===== config.mk =====
export PLATFORM = ihp-sg13g2
export DESIGN_NAME = ustawienie_pole_flat
export DESIGN_NICKNAME = d
export VERILOG_FILES = /design/src/rtl/ustawienie_pole_if.sv /design/src/rtl/ustawienie_pole.sv /design/src/flat_wrapper.sv
export SDC_FILE = /design/constraint.sdc
export NUM_CORES = 1
export LEC_CHECK = 0
export BUFFER_PORTS_ARGS = -buffer_cell sg13g2_buf_4
export CAP_MARGIN = 5
export CORE_MARGIN = 18
export CORE_UTILIZATION = 55
export CTS_CLUSTER_DIAMETER = 80
export DETAILED_ROUTE_END_ITERATION = 16
export PLACE_DENSITY = 0.79
export SLEW_MARGIN = 20
export SYNTH_ARGS = -nofsm -noshare
export SYNTH_HDL_FRONTEND = slang
export SYNTH_SLANG_ARGS = --single-unit

===== constraint.sdc =====
create_clock -name i_clk -period 1.9 [get_ports i_clk]
set_input_delay 0.19 -clock i_clk [delete_from_list [all_inputs] [get_ports i_clk]]
set_output_delay 0.19 -clock i_clk [all_outputs]
set_load 0.02 [all_outputs]

===== src/rtl/ustawienie_pole_if.sv =====
// Request/response bundle for the bit-field set/clear/toggle/count engine.
interface ustawienie_pole_if #(
  parameter int BITS = 32,
  parameter int CW   = $clog2(BITS) + 1
);
  logic            i_start;
  logic [1:0]      i_mode;
  logic [BITS-1:0] i_arg_A;
  logic [BITS-1:0] i_arg_B;
  logic [BITS-1:0] i_arg_C;
  logic            o_busy;
  logic            o_done;
  logic [BITS-1:0] o_result;
  logic [CW-1:0]   o_count;
  logic            o_error;

  modport master (
    output i_start, i_mode, i_arg_A, i_arg_B, i_arg_C,
    input  o_busy, o_done, o_result, o_count, o_error
  );

  modport slave (
    input  i_start, i_mode, i_arg_A, i_arg_B, i_arg_C,
    output o_busy, o_done, o_result, o_count, o_error
  );
endinterface


===== src/rtl/ustawienie_pole.sv =====
// Bit-field engine: sets, clears, toggles or counts ones in A[C:B], one bit per cycle.
//
// state   | meaning
// --------+----------------------------------------------------------
// S_IDLE  | waiting for i_start; operands latched when it arrives
// S_CHECK | validate B/C against BITS and each other
// S_BUSY  | process bit idx, advance until idx == C
// S_DONE  | publish working word and count (o_done next cycle)
// S_ERR   | publish latched A, count 0, error flag (o_done next cycle)
module ustawienie_pole #(
  parameter int BITS = 32,
  parameter int CW   = $clog2(BITS) + 1
) (
  input  logic            i_clk,
  input  logic            i_rst_n,
  ustawienie_pole_if.slave bus
);

  localparam int IW = (BITS > 1) ? $clog2(BITS) : 1;
  localparam logic [BITS:0] LIM = (BITS+1)'(BITS);

  typedef enum logic [2:0] {
    S_IDLE,
    S_CHECK,
    S_BUSY,
    S_DONE,
    S_ERR
  } state_t;

  state_t state, state_nx;

  logic [BITS-1:0] a_q, b_q, c_q, work_q, work_nx;
  logic [1:0]      mode_q;
  logic [IW-1:0]   idx_q;
  logic [CW-1:0]   cnt_q;
  logic            bad_idx, idx_last, old_bit, new_bit, hit;

  logic            done_q, error_q;
  logic [BITS-1:0] result_q;
  logic [CW-1:0]   count_q;

  // Full-width compares so huge indices are rejected rather than truncated.
  assign bad_idx  = ({1'b0, b_q} >= LIM) || ({1'b0, c_q} >= LIM) || (b_q > c_q);
  assign idx_last = (idx_q == c_q[IW-1:0]);
  assign old_bit  = work_q[idx_q];

  always_comb begin
    new_bit = old_bit;
    hit     = 1'b0;
    work_nx = work_q;
    case (mode_q)
      2'b00:   new_bit = 1'b1;
      2'b01:   new_bit = 1'b0;
      2'b10:   new_bit = ~old_bit;
      default: new_bit = old_bit;
    endcase
    hit = (mode_q == 2'b11) ? old_bit : (old_bit ^ new_bit);
    work_nx[idx_q] = new_bit;
  end

  always_ff @(posedge i_clk or negedge i_rst_n) begin
    if (!i_rst_n) state <= S_IDLE;
    else          state <= state_nx;
  end

  always_comb begin
    state_nx = state;
    case (state)
      S_IDLE:  if (bus.i_start) state_nx = S_CHECK;
      S_CHECK: state_nx = bad_idx ? S_ERR : S_BUSY;
      S_BUSY:  if (idx_last) state_nx = S_DONE;
      S_DONE:  state_nx = S_IDLE;
      S_ERR:   state_nx = S_IDLE;
      default: state_nx = S_IDLE;
    endcase
  end

  always_ff @(posedge i_clk or negedge i_rst_n) begin
    if (!i_rst_n) begin
      a_q      <= '0;
      b_q      <= '0;
      c_q      <= '0;
      work_q   <= '0;
      mode_q   <= '0;
      idx_q    <= '0;
      cnt_q    <= '0;
      done_q   <= 1'b0;
      error_q  <= 1'b0;
      result_q <= '0;
      count_q  <= '0;
    end else begin
      done_q <= 1'b0;
      case (state)
        S_IDLE: begin
          if (bus.i_start) begin
            a_q    <= bus.i_arg_A;
            b_q    <= bus.i_arg_B;
            c_q    <= bus.i_arg_C;
            work_q <= bus.i_arg_A;
            mode_q <= bus.i_mode;
          end
        end
        S_CHECK: begin
          idx_q <= b_q[IW-1:0];
          cnt_q <= '0;
        end
        S_BUSY: begin
          work_q <= work_nx;
          cnt_q  <= cnt_q + CW'(hit);
          if (!idx_last) idx_q <= idx_q + 1'b1;
        end
        S_DONE: begin
          done_q   <= 1'b1;
          error_q  <= 1'b0;
          result_q <= work_q;
          count_q  <= cnt_q;
        end
        S_ERR: begin
          done_q   <= 1'b1;
          error_q  <= 1'b1;
          result_q <= a_q;
          count_q  <= '0;
        end
        default: ;
      endcase
    end
  end

  assign bus.o_busy   = (state != S_IDLE);
  assign bus.o_done   = done_q;
  assign bus.o_error  = error_q;
  assign bus.o_result = result_q;
  assign bus.o_count  = count_q;

endmodule


===== src/flat_wrapper.sv =====
// flat-port wrapper written by rule: the top's interface ports become plain ports
module ustawienie_pole_flat 
#(
  parameter int BITS = 32,
  parameter int CW   = $clog2(BITS) + 1
)
  (i_clk, i_rst_n, bus_i_start, bus_i_mode, bus_i_arg_A, bus_i_arg_B, bus_i_arg_C, bus_o_busy, bus_o_done, bus_o_result, bus_o_count, bus_o_error);
  ustawienie_pole_if #(.BITS(BITS), .CW(CW)) bus_i ();
  input  logic i_clk;
  input  logic i_rst_n;
  input wire logic [$bits(bus_i.i_start)-1:0] bus_i_start;
  input wire logic [$bits(bus_i.i_mode)-1:0] bus_i_mode;
  input wire logic [$bits(bus_i.i_arg_A)-1:0] bus_i_arg_A;
  input wire logic [$bits(bus_i.i_arg_B)-1:0] bus_i_arg_B;
  input wire logic [$bits(bus_i.i_arg_C)-1:0] bus_i_arg_C;
  output wire logic [$bits(bus_i.o_busy)-1:0] bus_o_busy;
  output wire logic [$bits(bus_i.o_done)-1:0] bus_o_done;
  output wire logic [$bits(bus_i.o_result)-1:0] bus_o_result;
  output wire logic [$bits(bus_i.o_count)-1:0] bus_o_count;
  output wire logic [$bits(bus_i.o_error)-1:0] bus_o_error;
  assign bus_i.i_start = bus_i_start;
  assign bus_i.i_mode = bus_i_mode;
  assign bus_i.i_arg_A = bus_i_arg_A;
  assign bus_i.i_arg_B = bus_i_arg_B;
  assign bus_i.i_arg_C = bus_i_arg_C;
  assign bus_o_busy = bus_i.o_busy;
  assign bus_o_done = bus_i.o_done;
  assign bus_o_result = bus_i.o_result;
  assign bus_o_count = bus_i.o_count;
  assign bus_o_error = bus_i.o_error;
  ustawienie_pole #(.BITS(BITS), .CW(CW)) u_core (.i_clk(i_clk), .i_rst_n(i_rst_n), .bus(bus_i));
endmodule

# Yosys cells after proc, flatten, opt, wreduce, memory -nomap -nowiden

Cells that the tools add are included.

Flip-flop bits (word level): 184
Latch bits: 0
Bits in writable memories: 0
ROM bits: 0
Input port bits: 101
Word-level logic and storage cells: 66
Memories kept: 0

Add/sub/neg operators: 2
Multipliers: 0
Div/mod/pow operators: 0
$lt $le $gt $ge: 5
Equal/unequal tests: 11
Shift operators: 0
Multiplexer cells: 20
Bitwise logic cells: 2
Reduce and logical (&&, ||, !) cells: 14

Operators by type and width:

| kind                                                                | number |
|---|---|
| case mux 32 bit (2 select lines)                                    | 2 |
| greater-or-equal comparator 32 x 6 -> 1 bit (second input constant) | 2 |
| bitwise mux 32 bit                                                  | 1 |
| greater-than comparator 32 bit                                      | 1 |
| 2-to-1 mux 32 bit                                                   | 1 |
| case mux 6 bit (2 select lines)                                     | 2 |
| case mux 5 bit (2 select lines)                                     | 1 |
| 2-to-1 mux 3 bit                                                    | 3 |
| case mux 3 bit (3 select lines)                                     | 1 |
| AND reduction 2 bit                                                 | 4 |
| adder 6 x 1 -> 6 bit                                                | 1 |
| == test 3 x 2 -> 1 bit (second input constant)                      | 2 |
| < comparator 5 x 6 -> 1 bit (second input constant)                 | 1 |
| nonzero test 2 bit                                                  | 3 |
| adder 5 x 1 -> 5 bit (second input constant)                        | 1 |
| binary-select mux 1 bit (select 5 bit)                              | 1 |
| demux 1 bit (select 5 bit)                                          | 1 |
| == test 5 bit                                                       | 1 |
| greater-or-equal comparator 5 x 1 -> 1 bit (second input constant)  | 1 |
| 2-to-1 mux 5 bit                                                    | 1 |
| == test 2 bit (second input constant)                               | 2 |
| 2-to-1 mux 1 bit                                                    | 4 |
| inequality test 2 bit (second input constant)                       | 2 |
| == test 3 x 1 -> 1 bit (second input constant)                      | 1 |
| 13 further kinds                                                    | 14 |

# Longest topological paths before layout

Word-level depth: 8
Depth in mapped cells: 11
Depth with buffers taken out: 8

# Worst setup path after synthesis

OpenSTA, ideal clock, no wires.

Path type: register to register
Start: register u_core.idx_q[1]
End: register u_core.work_q[8]
Setup time: 0.126 ns
Arrival time: 1.402 ns
Data required time: 1.774 ns
Setup slack: 0.372 ns
Cell stages (with the launch flop): 11
Cell sequence: dfrbpq_1 buf_16 buf_16 mux4_1 a22oi_1 nand2_2 o21ai_1 buf_4 xnor2_1 buf_8 a21oi_2

Longest elaborated chain between the ends: 6
Elaborated cells on any way between the ends: 11
Classes of those cells: order compare (2); mux (7); bitwise (1); reduce/logical (1)

RTL lines:

| element                                                                         | line                                         | source |
|---|---|---|
| from (decl)                                                                     | ustawienie_pole.sv:34                        | `logic [IW-1:0] idx_q;` |
| from (signal assigned)                                                          | ustawienie_pole.sv:104                       | `idx_q <= b_q[IW-1:0];` |
| from (signal assigned)                                                          | ustawienie_pole.sv:110                       | `if (!idx_last) idx_q <= idx_q + 1'b1;` |
| < comparator 5 x 6 -> 1 bit (implied by the code), or another cell as far along | ustawienie_pole.sv:58                        | `work_nx[idx_q] = new_bit;` |
| logical AND 1 bit (implied by the code) or 2-to-1 mux 1 bit (tied branches)     | ustawienie_pole.sv:58, ustawienie_pole.sv:45 |  |
| 2-to-1 mux 1 bit (implied by the code) or inverter 1 bit (tied branches)        | ustawienie_pole.sv:58, ustawienie_pole.sv:54 |  |
| demux 1 bit (select 5 bit) or case mux 1 bit (3 select lines) (tied branches)   | ustawienie_pole.sv:58, ustawienie_pole.sv:51 |  |
| bitwise mux 32 bit *                                                            | ustawienie_pole.sv:58                        |  |
| case mux 32 bit (2 select lines) *                                              | ustawienie_pole.sv:93                        | `case (state)` |
| to (signal assigned)                                                            | ustawienie_pole.sv:99                        | `work_q <= bus.i_arg_A;` |
| to (signal assigned)                                                            | ustawienie_pole.sv:108                       | `work_q <= work_nx;` |
| to (decl)                                                                       | ustawienie_pole.sv:32                        | `logic [BITS-1:0] a_q, b_q, c_q, work_q, work_nx;` |

Every way passes the cells marked *; elsewhere a longest branch is shown, timed or not. The select of a mux whose other input is x is not followed.
A chain may end at the register's enable or synchronous reset.

# Worst setup path after layout

Start: register u_core.idx_q[1]
End: register u_core.work_q[0]

Same word-level chain as after synthesis.

==> summary.md <==
• area inside the core boundary: 0.0305 mm²
• largest fanout on the critical path: 8
• remaining max-slew budget at the tightest pin: 0.875
• routed vias/inst: 6.54
• layout cell share with drive strength beyond 1: 0.192
• wire length of the first global-routing pass: 59200 µm
• max-slew violations: 0
• buffer levels on the longest clock path: 3
• number of global-route vias before repair: 8182
• source-to-sink clock delay at the later pin of the worst-skew pair: 0.38 ns
• TritonCTS clock tree: done
• antenna fix cells: 0
• reported max-cap violation count: 0
• overall fraction of global-route tracks in use: 0.115
• status: finished, violations left
• critical path startpoint category: flip-flop
• number of top-level pins: 142
• max-fanout violation count: 1
• height of the die: 212 µm
• main flop type after synthesis: sg13g2_dfrbpq_1
• number of levels the H-tree was split into: 5
• average instance area after synthesis: 18.6 µm²
• measured slew at the worst slew-check pin: 0.313 ns
• data arrival at the endpoint of the critical path: 2.07 ns
• Seq/Total Area, Yosys: 0.530
• RePlAce Congestion: 0.545
• Area growth syn-to-layout: 29.0%
• post-place instance area: 0.0193 mm²
• Peak Freq: 0.549 GHz
• final wirelength: 39300 µm
• portion of the clock cycle consumed by the worst path in the final layout: 0.958
• Final ANT Viol Nets: 0
• path type of the worst setup path: reg2reg
• leakage: 744 nW
• count of distinct cell types in the synthesized netlist: 34
• Final Skew: 0.00938 ns
• Worst Path Required: 2.15 ns
• kind of end point of the critical path: flip-flop
• class of the worst hold path: in2reg
• GRT Residual Overflow: 0
• power density relative to cell area: 642 mW/mm²
• initial detailed-routing violation count: 573
• Fin Setup TNS: 0 ns
• unrepaired setup endpoints after global routing: no
• detailed-route DRC error count: 0
• flops & latches, synth: 184
• master cell of the clock root buffer: sg13g2_buf_8
• number of nets in the final layout: 1335
• TritonCTS Sinks: 184
• synthesized area: 0.0170 mm²
• PostCTS Resize Cnt: 0
• setup violation total in the final timing report: 0
• Syn Nets: 1017
• HPWL after DPL: 27400 µm
• post-CTS clock slew at the launch and capture registers of the worst setup and hold paths: 0.03 ns
• count of standard-cell rows: 46
• area of the die: 0.0449 mm²
• largest net degree at the start of global routing: 17
• min Tclk post-route: 1.82 ns
• Routed WL per cell: 31.7 µm
• post-layout instance area: 0.0220 mm²
• IR drop worst, VDD: 12500 µV
• number of well taps: 0
• Final Hold Violating Endpoints: 0
• count of yosys warnings during synthesis: 1
• I/O Buffers: 141
• Pre-Repair DR Iteration Count: 4
• initial cell density of the core: 0.559
• synthesized instance count: 916
• TritonCTS Buffers: 49
• total via count in the routed design: 8105
• width of the chip: 212 µm
• number of antenna violations at the first check in global routing: 0
• failing checks: max-fanout violations
## synthesized netlist by cell type, types with 21 or more instances
master           count  share of area
sg13g2_nand3_1      28          0.015
sg13g2_o21ai_1      68          0.036
sg13g2_buf_1        45          0.019
sg13g2_nand2b_1     21          0.011
sg13g2_nand2_1      74          0.032
sg13g2_a21o_1       27          0.020
sg13g2_inv_1        36          0.012
sg13g2_mux2_1       73          0.078
sg13g2_and2_1       52          0.028
sg13g2_a21oi_1      50          0.027
sg13g2_a221oi_1     26          0.022
sg13g2_dfrbpq_1    184           0.53
sg13g2_and3_1       24          0.018
sg13g2_nor2_1       38          0.016
## layout make-up
cell class                 instances  area, µm²
fill                            1225       8510
clock inverter                     8       43.5
sequential                       184       9010
multi-input combinational        623       7010
clock buffer                      49       1500
timing repair buffer             339       4180
inverter                          37        203
## sequential cells by signal, indices dropped and copies added, names as in the netlist
register             flops
u_core.work_q           32
u_core.cnt_q             6
u_core.state             3
u_core.bus.o_result     32
u_core.a_q              32
u_core.b_q              32
u_core.bus.o_done        1
u_core.idx_q             5
u_core.mode_q            2
u_core.c_q              32
u_core.bus.o_count       6
u_core.bus.o_error       1
## through the flow
step	hold slack, ns	util	total power, mW	cells	setup WS [ns]
CTS	0.000469	0.717	13.9	1230	0.0426
global placement	0.270	0.633	10.0	1112	0.124
finish	0.0149	0.721	14.1	1240	0.0798
detailed placement	0.271	0.633	10.1	1112	0.0475
floorplan	0.262	-	9.16	916	0.372
global route	0.00170	0.721	14.6	1240	0.00622
## critical path, stage by stage (launching register included)
cell,delay [ns]
sg13g2_dfrbpq_1,0.27
sg13g2_buf_1,0.20
sg13g2_mux4_1,0.26
sg13g2_a22oi_1,0.10
sg13g2_nand2_2,0.09
sg13g2_o21ai_1,0.19
sg13g2_xnor2_1,0.18
sg13g2_buf_4,0.17
sg13g2_buf_2,0.15
sg13g2_a21oi_1,0.09
## path summary, 6_finish.rpt
| kind | end | depth (start not counted) | slack, ns | startpoint |
|---|---|---|---|---|
| max | u_core.work_q[0] | 9 | 0.08 | u_core.idx_q[1] |
| min | u_core.a_q[26] | 3 | 0.01 | bus_i_arg_A[26] |
| min reg2reg | u_core.bus.o_result[4] | 2 | 0.28 | u_core.a_q[4] |
| max in group asynchronous | u_core.c_q[10] | 4 | 1.14 | i_rst_n |
| max reg2reg | u_core.work_q[0] | 9 | 0.08 | u_core.idx_q[1] |
| min in group asynchronous | u_core.b_q[22] | 1 | 0.04 | i_rst_n |
## cells by family (layout without fill, tap and decap cells)
logic type,Yosys count,count (layout),synth area share
DFF,184,184,0.530
xor gates and xnor gates,33,33,0.0281
and+or+nand+nor,301,301,0.160
AOI/OAI and AO/OA,210,210,0.134
buffers and inverters,109,433,0.0584
muxes,79,79,0.0891
## routing by layer
metal	global-route usage	wire, µm	up-vias
Metal5	0	0	-
Metal4	0.00405	1740	0
Metal3	0.174	16900	275
Metal1	-	-	4017
Metal2	0.298	20600	3813
## cell usage in the layout, fill, tap and decap left out, types with 26 or more instances in the layout
cell,instances
sg13g2_inv_1,44
sg13g2_a21oi_1,50
sg13g2_nand2_1,74
sg13g2_dlygate4sd3_1,66
sg13g2_a221oi_1,26
sg13g2_buf_4,147
sg13g2_dfrbpq_1,184
sg13g2_buf_8,35
sg13g2_a21o_1,27
sg13g2_o21ai_1,68
sg13g2_nor2_1,38
sg13g2_nand3_1,28
sg13g2_mux2_1,73
sg13g2_buf_1,110
sg13g2_and2_1,52
## repair_timing
| action | CTS | global route |
|---|---|---|
| hold endpoints to repair | 62 | 5 |
| endpoints found under the setup margin | 0 | 21 |
| hold buffers | 61 | 5 |
| setup buffers | 0 | 5 |
## where the power goes
part | internal, mW | total, mW | switching [mW]
Clock | 2.51 | 3.77 | 1.26
Sequential | 6.56 | 7.17 | 0.608
Combinational | 1.60 | 3.16 | 1.56
Total | 10.7 | 14.1 | 3.42
No activity file was read; power rests on OpenSTA's default activity.
